## src/rtl/fp_mac_if.sv

```systemverilog
// Operand, result and control bundle for the fixed-point MAC stage.
interface fp_mac_if #(
  parameter int N     = 8,
  parameter int CNT_W = 8
);
  logic             start;
  logic [CNT_W-1:0] len;
  logic             in_valid;
  logic             in_ready;
  logic [N-1:0]     a;
  logic [N-1:0]     b;
  logic             out_valid;
  logic             out_ready;
  logic [N-1:0]     result;
  logic             overflow;
  logic             busy;

  modport master (
    output start, len, in_valid, a, b, out_ready,
    input  in_ready, out_valid, result, overflow, busy
  );

  modport slave (
    input  start, len, in_valid, a, b, out_ready,
    output in_ready, out_valid, result, overflow, busy
  );
endinterface

```

## src/rtl/fp_mac.sv

```systemverilog
// Sequential signed Q-format multiply-accumulate with guarded
// accumulator and saturated N-bit dot-product result.
module fp_mac #(
  parameter int N     = 8,
  parameter int F     = 7,
  parameter int G     = 4,
  parameter int CNT_W = 8
) (
  input  logic     clk,
  input  logic     reset,
  fp_mac_if.slave  bus
);
  localparam int PW    = 2*N - F;
  localparam int ACC_W = PW + G;

  localparam logic signed [ACC_W-1:0] SAT_MAX =
    ACC_W'((1 << (N-1)) - 1);
  localparam logic signed [ACC_W-1:0] SAT_MIN =
    ACC_W'(-(1 << (N-1)));

  typedef enum logic [1:0] {
    IDLE  = 2'd0,
    ACCUM = 2'd1,
    DONE  = 2'd2
  } state_t;

  state_t state, state_nx;

  logic signed [ACC_W-1:0] acc;
  logic [CNT_W-1:0]        count;
  logic [N-1:0]            result_q;
  logic                    overflow_q;

  logic signed [2*N-1:0]   prod;
  logic signed [PW-1:0]    p;
  logic signed [ACC_W-1:0] p_ext;
  logic signed [ACC_W-1:0] acc_sum;
  logic [N-1:0]            sat_val;
  logic                    sat_ovf;
  logic                    hs;
  logic                    last;

  // Truncating the low F bits of the full product is an arithmetic
  // shift right: it floors toward minus infinity.
  assign prod    = $signed(bus.a) * $signed(bus.b);
  assign p       = prod[2*N-1:F];
  assign p_ext   = {{G{p[PW-1]}}, p};
  assign acc_sum = acc + p_ext;

  assign hs   = bus.in_valid && bus.in_ready;
  assign last = hs && (count == CNT_W'(1));

  always_comb begin
    sat_val = acc_sum[N-1:0];
    sat_ovf = 1'b0;
    if (acc_sum > SAT_MAX) begin
      sat_val = SAT_MAX[N-1:0];
      sat_ovf = 1'b1;
    end else if (acc_sum < SAT_MIN) begin
      sat_val = SAT_MIN[N-1:0];
      sat_ovf = 1'b1;
    end
  end

  always_ff @(posedge clk) begin
    if (reset) state <= IDLE;
    else       state <= state_nx;
  end

  always_comb begin
    state_nx = state;
    unique case (state)
      IDLE: begin
        if (bus.start) begin
          if (bus.len != '0) state_nx = ACCUM;
          else               state_nx = DONE;
        end
      end
      ACCUM: if (last)          state_nx = DONE;
      DONE:  if (bus.out_ready) state_nx = IDLE;
      default:                  state_nx = IDLE;
    endcase
  end

  always_ff @(posedge clk) begin
    if (reset) begin
      acc        <= '0;
      count      <= '0;
      result_q   <= '0;
      overflow_q <= 1'b0;
    end else begin
      unique case (state)
        IDLE: begin
          if (bus.start) begin
            acc   <= '0;
            count <= bus.len;
            if (bus.len == '0) begin
              result_q   <= '0;
              overflow_q <= 1'b0;
            end
          end
        end
        ACCUM: begin
          if (hs) begin
            acc   <= acc_sum;
            count <= count - CNT_W'(1);
          end
          if (last) begin
            result_q   <= sat_val;
            overflow_q <= sat_ovf;
          end
        end
        default: ;
      endcase
    end
  end

  assign bus.in_ready  = (state == ACCUM);
  assign bus.out_valid = (state == DONE);
  assign bus.busy      = (state != IDLE);
  assign bus.result    = result_q;
  assign bus.overflow  = overflow_q;
endmodule

```

## src/flat_wrapper.sv

```systemverilog
// flat-port wrapper written by rule: the top's interface ports become plain ports
module fp_mac_flat 
#(
  parameter int N     = 8,
  parameter int F     = 7,
  parameter int G     = 4,
  parameter int CNT_W = 8
)
  (clk, reset, bus_start, bus_len, bus_in_valid, bus_a, bus_b, bus_out_ready, bus_in_ready, bus_out_valid, bus_result, bus_overflow, bus_busy);
  fp_mac_if #(.N(N), .CNT_W(CNT_W)) bus_i ();
  input  logic clk;
  input  logic reset;
  input wire logic [$bits(bus_i.start)-1:0] bus_start;
  input wire logic [$bits(bus_i.len)-1:0] bus_len;
  input wire logic [$bits(bus_i.in_valid)-1:0] bus_in_valid;
  input wire logic [$bits(bus_i.a)-1:0] bus_a;
  input wire logic [$bits(bus_i.b)-1:0] bus_b;
  input wire logic [$bits(bus_i.out_ready)-1:0] bus_out_ready;
  output wire logic [$bits(bus_i.in_ready)-1:0] bus_in_ready;
  output wire logic [$bits(bus_i.out_valid)-1:0] bus_out_valid;
  output wire logic [$bits(bus_i.result)-1:0] bus_result;
  output wire logic [$bits(bus_i.overflow)-1:0] bus_overflow;
  output wire logic [$bits(bus_i.busy)-1:0] bus_busy;
  assign bus_i.start = bus_start;
  assign bus_i.len = bus_len;
  assign bus_i.in_valid = bus_in_valid;
  assign bus_i.a = bus_a;
  assign bus_i.b = bus_b;
  assign bus_i.out_ready = bus_out_ready;
  assign bus_in_ready = bus_i.in_ready;
  assign bus_out_valid = bus_i.out_valid;
  assign bus_result = bus_i.result;
  assign bus_overflow = bus_i.overflow;
  assign bus_busy = bus_i.busy;
  fp_mac #(.N(N), .F(F), .G(G), .CNT_W(CNT_W)) u_core (.clk(clk), .reset(reset), .bus(bus_i));
endmodule
```

## config.mk

```make
export PLATFORM = ihp-sg13g2
export DESIGN_NAME = fp_mac_flat
export DESIGN_NICKNAME = d
export VERILOG_FILES = /design/src/rtl/fp_mac_if.sv /design/src/rtl/fp_mac.sv /design/src/flat_wrapper.sv
export SDC_FILE = /design/constraint.sdc
export NUM_CORES = 1
export LEC_CHECK = 0
export BUFFER_PORTS_ARGS = -buffer_cell sg13g2_buf_2
export CORE_MARGIN = 20
export CORE_UTILIZATION = 30
export CTS_CLUSTER_DIAMETER = 80
export CTS_CLUSTER_SIZE = 8
export DETAILED_ROUTE_END_ITERATION = 10
export HOLD_SLACK_MARGIN = 0.05
export PLACE_DENSITY_LB_ADDON = 0.12
export SLEW_MARGIN = 20
export SYNTH_ARGS = -nofsm -noshare
export SYNTH_HDL_FRONTEND = slang
export SYNTH_SLANG_ARGS = --single-unit
```

## constraint.sdc

```tcl
create_clock -name clk -period 8.9 [get_ports clk]
set_clock_uncertainty 0.2 [all_clocks]
set_input_delay 0.445 -clock clk [delete_from_list [all_inputs] [get_ports clk]]
set_output_delay 0.445 -clock clk [all_outputs]
set_load 0.01 [all_outputs]
```

==> results of run 1 <==
final cells by class:
class	instances	area (sq um)	area share
inverters	36	196.0	0.01978
repair buffers	81	660.4	0.06667
multi-input cells	688	7038	0.7104
flip-flops and latches	32	1568	0.1582
clock buffers	9	212.3	0.02143
tie cells	32	232.2	0.02344
routing by layer:
layer,global-route usage,up-vias
Metal1,-,2908
Metal2,0.1385,2347
Metal3,0.08902,40
Metal4,0,0
Metal5,0,-
worst max path at each step:
stage              from                   end  slack (ns)
3_3_place_gp   bus_a[1]  u_core.bus.result[0]        3.78
4_1_cts        bus_a[1]  u_core.bus.result[0]        3.94
3_5_place_dp   bus_b[7]  u_core.bus.result[0]        3.77
6_report       bus_b[7]  u_core.bus.result[0]        3.96
2_1_floorplan  bus_a[6]  u_core.bus.result[0]        4.77
5_1_grt        bus_b[7]  u_core.bus.result[0]        3.44
critical path, cell delays in order:
cell and delay, ns:
buf_2 0.06, buf_1 0.18, buf_1 0.21, nor2b_2 0.18
xor2_1 0.13, xnor2_1 0.16, xor2_1 0.15, xnor2_1 0.20
xnor2_1 0.18, xor2_1 0.29, xnor2_1 0.14, xnor2_1 0.12
or3_1 0.15, and2_1 0.10, a221oi_1 0.27, a21oi_2 0.16
o21ai_1 0.12, a22oi_1 0.11, nor3_1 0.17, a21o_2 0.13
a21o_2 0.16, xnor2_1 0.14, or2_1 0.10, a22oi_1 0.08
o21ai_1 0.35, nand3_1 0.15, a221oi_1 0.15
state kept, by name, summed over array words and instances (netlist names):
register and flops:
u_core.bus.overflow 1, u_core.acc 13, u_core.bus.result 8, u_core.state 2, u_core.count 8
Yosys cell counts, types with 2 or more instances:
cell type and number:
a21o_1 18, a21o_2 2, a21oi_1 66, a21oi_2 3, a221oi_1 17, a22oi_1 29
and2_1 25, and3_1 8, and4_1 4, buf_1 36, buf_2 12, buf_4 6
buf_8 10, dfrbpq_1 32, inv_1 36, mux2_1 13, nand2_1 116, nand2b_1 12
nand3_1 20, nand3b_1 7, nand4_1 12, nor2_1 63, nor2_2 4, nor2b_1 14
nor2b_2 2, nor3_1 27, nor4_1 10, o21ai_1 84, or2_1 14, or3_1 4
xnor2_1 86, xor2_1 26
report_power, final:
group	total (mW)	internal, mW	switching [mW]
Combinational	0.572	0.239	0.333
Clock	0.116	0.0739	0.0412
Sequential	0.230	0.220	0.0106
Total	0.919	0.533	0.385
cell families after synthesis:
group	count (synthesis)	share of synthesized area
AO/OA/AOI/OAI	219	0.2340
multiplexers	13	0.02483
buffers and inverters	100	0.09358
flip-flops	32	0.1650
other	1	0.0007639
AND/OR/NAND/NOR	344	0.3107
XOR/XNOR	112	0.1711
==> impl_metrics.csv, run 1 <==
group,metric,value,unit
global_route,first_global_vias,5351,
die,die_w,218.0,um
logic_synthesis,netlist_area,0.009502,sq mm
clocking,clock-sinks,32,
route,wl_metal2,10870,um
clocking,cts_tree,"done",
worst_setup_path,worst-setup-path-type,"in -> reg",
worst_setup_path,crit_path_end_kind,"flop",
worst_setup_path,rrSetupSlack,5.79,ns
layout,final_core_util,0.3208,
layout,antenna_cells,0,
placed_design,port_buffers,40,
route,route.antenna.remaining_nets,0,
layout,final_common_cell,"nand2_1",
logic_synthesis,synth_area_per_cell,11.57,sq um
logic_synthesis,synth.area.top_cells,"dfrbpq_1 16%, xnor2_1 13%, nand2_1 8.9%",
global_route,grt_overflow,0,
hold_path,min_from,"u_core.bus.result[4]",
clocking,cts-buffers-inserted,9,
placed_design,post-place-ws,3.766,ns
sta,period_minus_slack,4.935,ns
job,cap_violations,0,
die,taps,0,
route,wl_metal3,8649,um
layout,most-common-layout-cells,"116 x nand2_1, 86 x xnor2_1, 84 x o21ai_1",
pwr,power.leakage,1324,nW
clocking,hold_buffers,0,
worst_setup_path,rr_worst_depth,17,
placed_design,dpl.hpwl,16410,um
sta,setup_viol,0,
route,wl_metal4,208,um
sta,grt_setup_unrepaired,"false",
clocking,cts-resized-gates,0,
route,top_layer,"Metal4",
die,start_util,0.3077,
layout,nFillCells,2190,
clocking,cts_max_level,3,
die,core_area,0.03088,sq mm
pwr,power,919.1,uW
worst_setup_path,r2r_end,"u_core.bus.result[0]",
sta,finalSetupTns,0,ns
logic_synthesis,ys_seq_area_frac,0.1650,
logic_synthesis,synth_top_area_cell,"dfrbpq_1",
worst_setup_path,cp.arrival,4.76,ns
route,drt_wl_total,19730,um
layout,nNetsFinal,909,
logic_synthesis,synth_cell_type_count,35,
worst_setup_path,worstPathMaxFanout,8,
placed_design,gp_congestion,0.4929,
global_route,grt_pass1_wl,32260,um
route,drtIter0Drc,181,
die,rows,46,
layout,area_growth,4.258,%
sta,slew_viol_final,0,
route,first_pass_iters,4,
clocking,post-cts-setup-buffer-count,0,
clocking,cts_buffer_depth,2,
route,drt-wirelength-per-cell,22.47,um
placed_design,dp_cells,869,
route,via_per_inst,6.031,
pwr,p_per_area,92.78,mW/mm^2
hold_path,min_path_cells,2,
hold_path,min_to,"u_core.bus.result[4]",
clocking,clk_latency,0.17,ns
clocking,clk_pin_slew,0.02,ns
die,die_h,218.0,um
die,dieArea,0.04751,sq mm
pwr,vdd_drop_max,3.285,mV
sta,worst_slew_pin_slew,0.3923,ns
hold_path,hold_path_class,"reg -> reg",
sta,fmax,0.2026,GHz
worst_setup_path,cp_data_required_time,8.73,ns
global_route,grt_start_max_net_pins,9,
logic_synthesis,synth_cells,821,
logic_synthesis,synth-seq-cells,32,
layout,final_cell_area,0.009907,sq mm
layout,layout.cells.non_filler,878,
sta,fin_crit_sh,0.5545,
sta,drv_fanout,0,
global_route,grt_use_total,0.05553,
logic_synthesis,dominantRegCellSynth,"dfrbpq_1",
status,status,"finished clean",
route,drcViolationCount,0,
global_route,antenna_found_initial,0,
logic_synthesis,synth_top_area_frac,0.1650,
logic_synthesis,ys_warn_count,1,
die,ios,41,
sta,fin_hold_ws,0.09986,ns
layout,drive_above_1_share,0.06948,
worst_setup_path,setup.worst_path.start_class,"input port",
clocking,root_buffer,"buf_8",
sta,slew_headroom,0.8435,
route,num_vias,5295,
placed_design,place_area,0.009694,sq mm
sta,fin_ws,3.965,ns
worst_setup_path,r2r-start,"u_core.acc[0]",
sta,hold_viol,0,
(Power assumes the default switching activity.)
==> inputs of run 2 (changes only) <==
==> constraint.sdc (replaced) <==
create_clock -name clk -period 4.3 [get_ports clk]
set_clock_uncertainty 0.2 [all_clocks]
set_input_delay 0.215 -clock clk [delete_from_list [all_inputs] [get_ports clk]]
set_output_delay 0.215 -clock clk [all_outputs]
set_load 0.01 [all_outputs]
==> run 2 against run 1 <==
- total power is 130% higher
- worst setup slack worse by 3.7 ns
- count of clock-buffer cells in the layout stayed put
- die area stayed put
- critical path type unchanged
==> impl_metrics.csv, run 2 (synthesis gave the netlist of run 1 again) <==
group,metric,value,unit
die,start_util,0.3077,
placed_design,dpl.hpwl,16820,um
pwr,vdd_drop_max,5.331,mV
layout,area_growth,15.43,%
clocking,cts_buffer_depth,2,
global_route,antenna_found_initial,0,
die,die_h,218.0,um
layout,final_cell_area,0.01097,sq mm
worst_setup_path,r2r-start,"u_core.acc[0]",
sta,slew_viol_final,0,
sta,drv_fanout,0,
worst_setup_path,r2r_end,"u_core.bus.result[0]",
worst_setup_path,worstPathMaxFanout,8,
clocking,clk_pin_slew,0.03,ns
die,die_w,218.0,um
sta,slew_headroom,0.8897,
sta,setup_viol,0,
worst_setup_path,cpMostUsedCell,"xnor2_1",
layout,largest_reg_flops,13,
placed_design,gp_congestion,0.4921,
clocking,clk_latency,0.17,ns
pwr,sw_frac_of_total,0.4109,
die,rows,46,
pwr,power.leakage,1269,nW
layout,largest_register,"u_core.acc",
layout,nNetsFinal,1007,
job,cap_violations,0,
die,dieArea,0.04751,sq mm
route,drtIter0Drc,193,
pwr,seqPwrFrac,0.230,
clocking,cts_max_level,3,
sta,hold_viol,0,
route,num_vias,5721,
route,route.antenna.remaining_nets,0,
layout,final_common_cell,"nand2_1",
worst_setup_path,cp_data_required_time,4.13,ns
pwr,p_int,1.221,mW
pwr,clkPwrFrac,0.115,
pwr,p_switching,852.9,uW
global_route,grt_use_total,0.05762,
layout,most-common-layout-cells,"114 x nand2_1, 108 x buf_1, 86 x xnor2_1",
die,core_area,0.03088,sq mm
sta,fin_crit_sh,0.9340,
sta,fmax,0.2490,GHz
worst_setup_path,worst-setup-path-type,"in -> reg",
worst_setup_path,cp_slowest_cell,"xor2_1",
clocking,cts_tree,"done",
clocking,clock-sinks,32,
die,taps,0,
placed_design,port_buffers,40,
worst_setup_path,slowest_delay,0.23,ns
global_route,grt_pass1_wl,33500,um
route,drt-wirelength-per-cell,21.09,um
worst_setup_path,rr_worst_depth,20,
status,status,"finished clean",
sta,fin_hold_ws,0.07774,ns
pwr,p_comb_frac,0.655,
route,drt_wl_total,20590,um
route,drcViolationCount,0,
global_route,grt_start_max_net_pins,9,
route,first_pass_iters,4,
worst_setup_path,crit_path_end_kind,"flop",
hold_path,min_to,"u_core.state[1]",
clocking,cts-buffers-inserted,9,
layout,antenna_cells,0,
hold_path,min_path_cells,4,
placed_design,place_area,0.01015,sq mm
global_route,grt_overflow,0,
die,ios,41,
layout,drive_above_1_share,0.1035,
worst_setup_path,rrSetupSlack,1.38,ns
route,via_per_inst,5.862,
worst_setup_path,setup.worst_path.start_class,"input port",
sta,worst_slew_pin_slew,0.2767,ns
hold_path,min_from,"bus_out_ready",
worst_setup_path,cp.arrival,3.85,ns
sta,period_minus_slack,4.016,ns
hold_path,hold_path_class,"in -> reg",
clocking,root_buffer,"buf_8",
global_route,first_global_vias,5659,
pwr,p_per_area,189.2,mW/mm^2
## run 2: how the worst max path moves through the flow
stage               slack [ns]                   end     start  cells past startpoint
floorplan                 0.40  u_core.bus.result[0]  bus_a[6]                     28
global placement          0.01  u_core.bus.result[0]  bus_b[4]                     28
detailed placement       -0.03  u_core.bus.result[0]  bus_b[4]                     28
CTS                       0.14  u_core.bus.result[0]  bus_b[4]                     28
global route             -0.02  u_core.bus.result[2]  bus_b[1]                     31
finish                    0.28  u_core.bus.result[0]  bus_a[3]                     29
## run 2: what timing repair did
item	4_1_cts	5_1_grt
setup endpoints to repair	0	10
hold buffers	4	0
setup buffers	0	44
gates resized for setup	0	37
hold endpoints to repair	7	0
## run 2: metal layers
| metal | up-vias | GRT usage | routed length, um |
|---|---|---|---|
| Metal1 | 3110 | - | - |
| Metal3 | 52 | 0.09297 | 9147 |
| Metal4 | 0 | 0 | 147 |
| Metal5 | - | 0 | 0 |
| Metal2 | 2559 | 0.1429 | 11290 |
## run 2: area by class of cell
cell class                      count  area [sq um]
Sequential cell                    32          1568
Multi-Input combinational cell    688          7118
Tie cell                           32         232.2
Timing Repair Buffer              179          1642
Fill cell                        2163         19910
Inverter                           36         196.0
Clock buffer                        9         212.3
## run 2: power by group through the flow
stage	logic, mW	clock network, mW	registers [mW]
2_1_floorplan	1.02	0	0.472
3_3_place_gp	1.26	0	0.482
3_5_place_dp	1.26	0	0.482
4_1_cts	1.27	0.244	0.478
5_1_grt	1.52	0.260	0.482
6_report	1.36	0.239	0.478
## run 2: per-stage QoR
stage / std cells / util / total power, mW / TNS, ns / setup WS, ns
detailed placement: 919 / 0.3286 / 1.738 / -0.1433 / -0.03417
global route: 976 / 0.3552 / 2.264 / -0.05291 / -0.01962
finish: 976 / 0.3552 / 2.076 / 0 / 0.2837
global placement: 919 / 0.3286 / 1.744 / 0 / 0.01152
CTS: 932 / 0.3375 / 1.991 / 0 / 0.1350
floorplan: 852 / - / 1.487 / 0 / 0.3987
## run 2: worst max-delay path: cells and delay by family
kind | cells | cell delay [ns]
buffers and inverters | 5 | 0.53
muxes | 1 | 0.23
xor gates and xnor gates | 5 | 0.76
AOI/OAI and AO/OA | 12 | 1.50
and+or+nand+nor | 6 | 0.61
==> inputs of run 3 (changes only) <==
--- a/config.mk
+++ b/config.mk
@@ -6,7 +6,6 @@
 export NUM_CORES = 1
 export LEC_CHECK = 0
 export BUFFER_PORTS_ARGS = -buffer_cell sg13g2_buf_2
-export CORE_MARGIN = 20
 export CORE_UTILIZATION = 30
 export CTS_CLUSTER_DIAMETER = 80
 export CTS_CLUSTER_SIZE = 8
==> constraint.sdc (replaced) <==
create_clock -name clk -period 5.16 [get_ports clk]
set_clock_uncertainty 0.2 [all_clocks]
set_input_delay 0.258 -clock clk [delete_from_list [all_inputs] [get_ports clk]]
set_output_delay 0.258 -clock clk [all_outputs]
set_load 0.01 [all_outputs]
==> run 3 against run 2 <==
- combinational power decreased by 25%
- sequential cell count unchanged
- sequential power down 17%
- clock power down 15%
- worst setup slack improved by 0.29 ns
- cell area is 9.2% lower
- largest cell class unchanged
- largest power group unchanged
- highest routed layer unchanged
==> impl_metrics.csv, run 3 (synthesis gave the netlist of run 1 again) <==
group,metric,value,unit
layout,most-common-layout-cells,"116 x nand2_1, 86 x xnor2_1, 84 x o21ai_1",
sta,fin_hold_ws,0.08248,ns
die,start_util,0.3077,
worst_setup_path,crit_path_end_kind,"flop",
layout,final_common_cell,"nand2_1",
route,num_vias,5359,
clocking,cts-buffers-inserted,9,
global_route,first_global_vias,5515,
worst_setup_path,setup.worst_path.start_class,"input port",
route,drcViolationCount,0,
global_route,grt_use_total,0.05961,
clocking,cts_tree,"done",
sta,worst_slew_pin_slew,0.4426,ns
sta,setup_viol,0,
sta,fin_ws,0.5770,ns
clocking,root_buffer,"buf_8",
global_route,grt_start_max_net_pins,9,
sta,slew_headroom,0.8235,
route,first_pass_iters,4,
layout,final_core_util,0.3226,
sta,hold_viol,0,
sta,drv_fanout,0,
pwr,power.leakage,1318,nW
die,taps,0,
global_route,grt_pass1_wl,32620,um
worst_setup_path,rr_worst_depth,17,
sta,fin_crit_sh,0.8882,
sta,period_minus_slack,4.583,ns
die,core_area,0.03088,sq mm
worst_setup_path,worst-setup-path-type,"in -> reg",
worst_setup_path,cp_data_required_time,4.98,ns
die,ios,41,
placed_design,dpl.hpwl,16380,um
sta,grt_setup_unrepaired,"false",
worst_setup_path,worstPathMaxFanout,8,
pwr,vdd_drop_max,8.568,mV
status,status,"finished clean",
placed_design,gp_congestion,0.4713,
route,drt-wirelength-per-cell,22.74,um
hold_path,min_path_cells,3,
clocking,cts_max_level,3,
die,die_h,213.0,um
sta,slew_viol_final,0,
hold_path,hold_path_class,"in -> reg",
clocking,clk_latency,0.18,ns
placed_design,dp_cells,871,
layout,area_growth,4.850,%
layout,antenna_cells,0,
global_route,grt_overflow,0,
die,rows,46,
layout,largest_reg_flops,13,
route,drtIter0Drc,214,
layout,nNetsFinal,913,
placed_design,port_buffers,40,
global_route,antenna_found_initial,0,
placed_design,post-place-ws,0.2951,ns
layout,largest_register,"u_core.acc",
layout,nFillCells,2197,
die,dieArea,0.04536,sq mm
layout,drive_above_1_share,0.07143,
sta,fmax,0.2182,GHz
clocking,clk_pin_slew,0.03,ns
pwr,power,1.624,mW
pwr,p_per_area,163.0,mW/mm^2
layout,final_cell_area,0.009963,sq mm
clocking,cts_buffer_depth,2,
route,drt_wl_total,20060,um
route,route.antenna.remaining_nets,0,
layout,layout.cells.non_filler,882,
worst_setup_path,cp.arrival,4.41,ns
clocking,cts-resized-gates,0,
die,die_w,213.0,um
route,via_per_inst,6.076,
job,cap_violations,0,
clocking,clock-sinks,32,
sta,finalSetupTns,0,ns
placed_design,place_area,0.009711,sq mm
run 3: cell count changes in the layout (fill, tap and decap cells not counted), sizes merged:
| cell | change |
|---|---|
| buf | -91 |
| dlygate4sd3 | -3 |
run 3: timing repair:
| action | in CTS | in global routing |
|---|---|---|
| setup buffers | 0 | 1 |
| setup endpoints to repair | 0 | 5 |
| hold endpoints to repair | 1 | 0 |
| hold buffers | 1 | 0 |
run 3: layout make-up:
| cell class | count | area [sq um] | area share |
|---|---|---|---|
| flip-flops and latches | 32 | 1568 | 0.1573 |
| multi-input cells | 688 | 7038 | 0.7064 |
| inverters | 36 | 196.0 | 0.01967 |
| repair buffers | 85 | 716.7 | 0.07194 |
| tie cells | 32 | 232.2 | 0.02331 |
| clock buffers | 9 | 212.3 | 0.02131 |
run 3: routing by layer:
metal	GRT usage	up-vias	wire (um)
Metal5	0	-	0
Metal4	0	0	122
Metal3	0.09813	32	8899
Metal2	0.1448	2412	11030
Metal1	-	2915	-
run 3: final timing paths:
check | start | to | slack [ns]
worst max register to register | u_core.acc[0] | u_core.bus.result[4] | 2.09
worst min-delay path | bus_len[0] | u_core.count[0] | 0.08
worst min register to register | u_core.count[7] | u_core.count[7] | 0.10
worst max-delay path | bus_b[4] | u_core.bus.result[4] | 0.58
run 3: power breakdown:
group	switching (mW)	internal [mW]
Sequential	0.0186	0.379
Clock	0.0745	0.128
Combinational	0.588	0.435
Total	0.681	0.942
run 3: worst max-delay path, stage by stage:
cell and delay, ns:
buf_2 0.11, buf_1 0.18, a22oi_1 0.08, o21ai_1 0.28, xnor2_1 0.19, nor3_1 0.14
mux2_1 0.15, nor3_1 0.06, o21ai_1 0.22, nand3_1 0.16, a221oi_1 0.29, o21ai_1 0.12
and2_1 0.11, a221oi_1 0.28, a21oi_2 0.17, o21ai_1 0.12, a22oi_1 0.11, o21ai_1 0.14
a21o_2 0.16, a21o_2 0.17, nand2_1 0.07, o21ai_1 0.18, xor2_1 0.16, nor3_1 0.21
nor2_2 0.14, a221oi_1 0.15
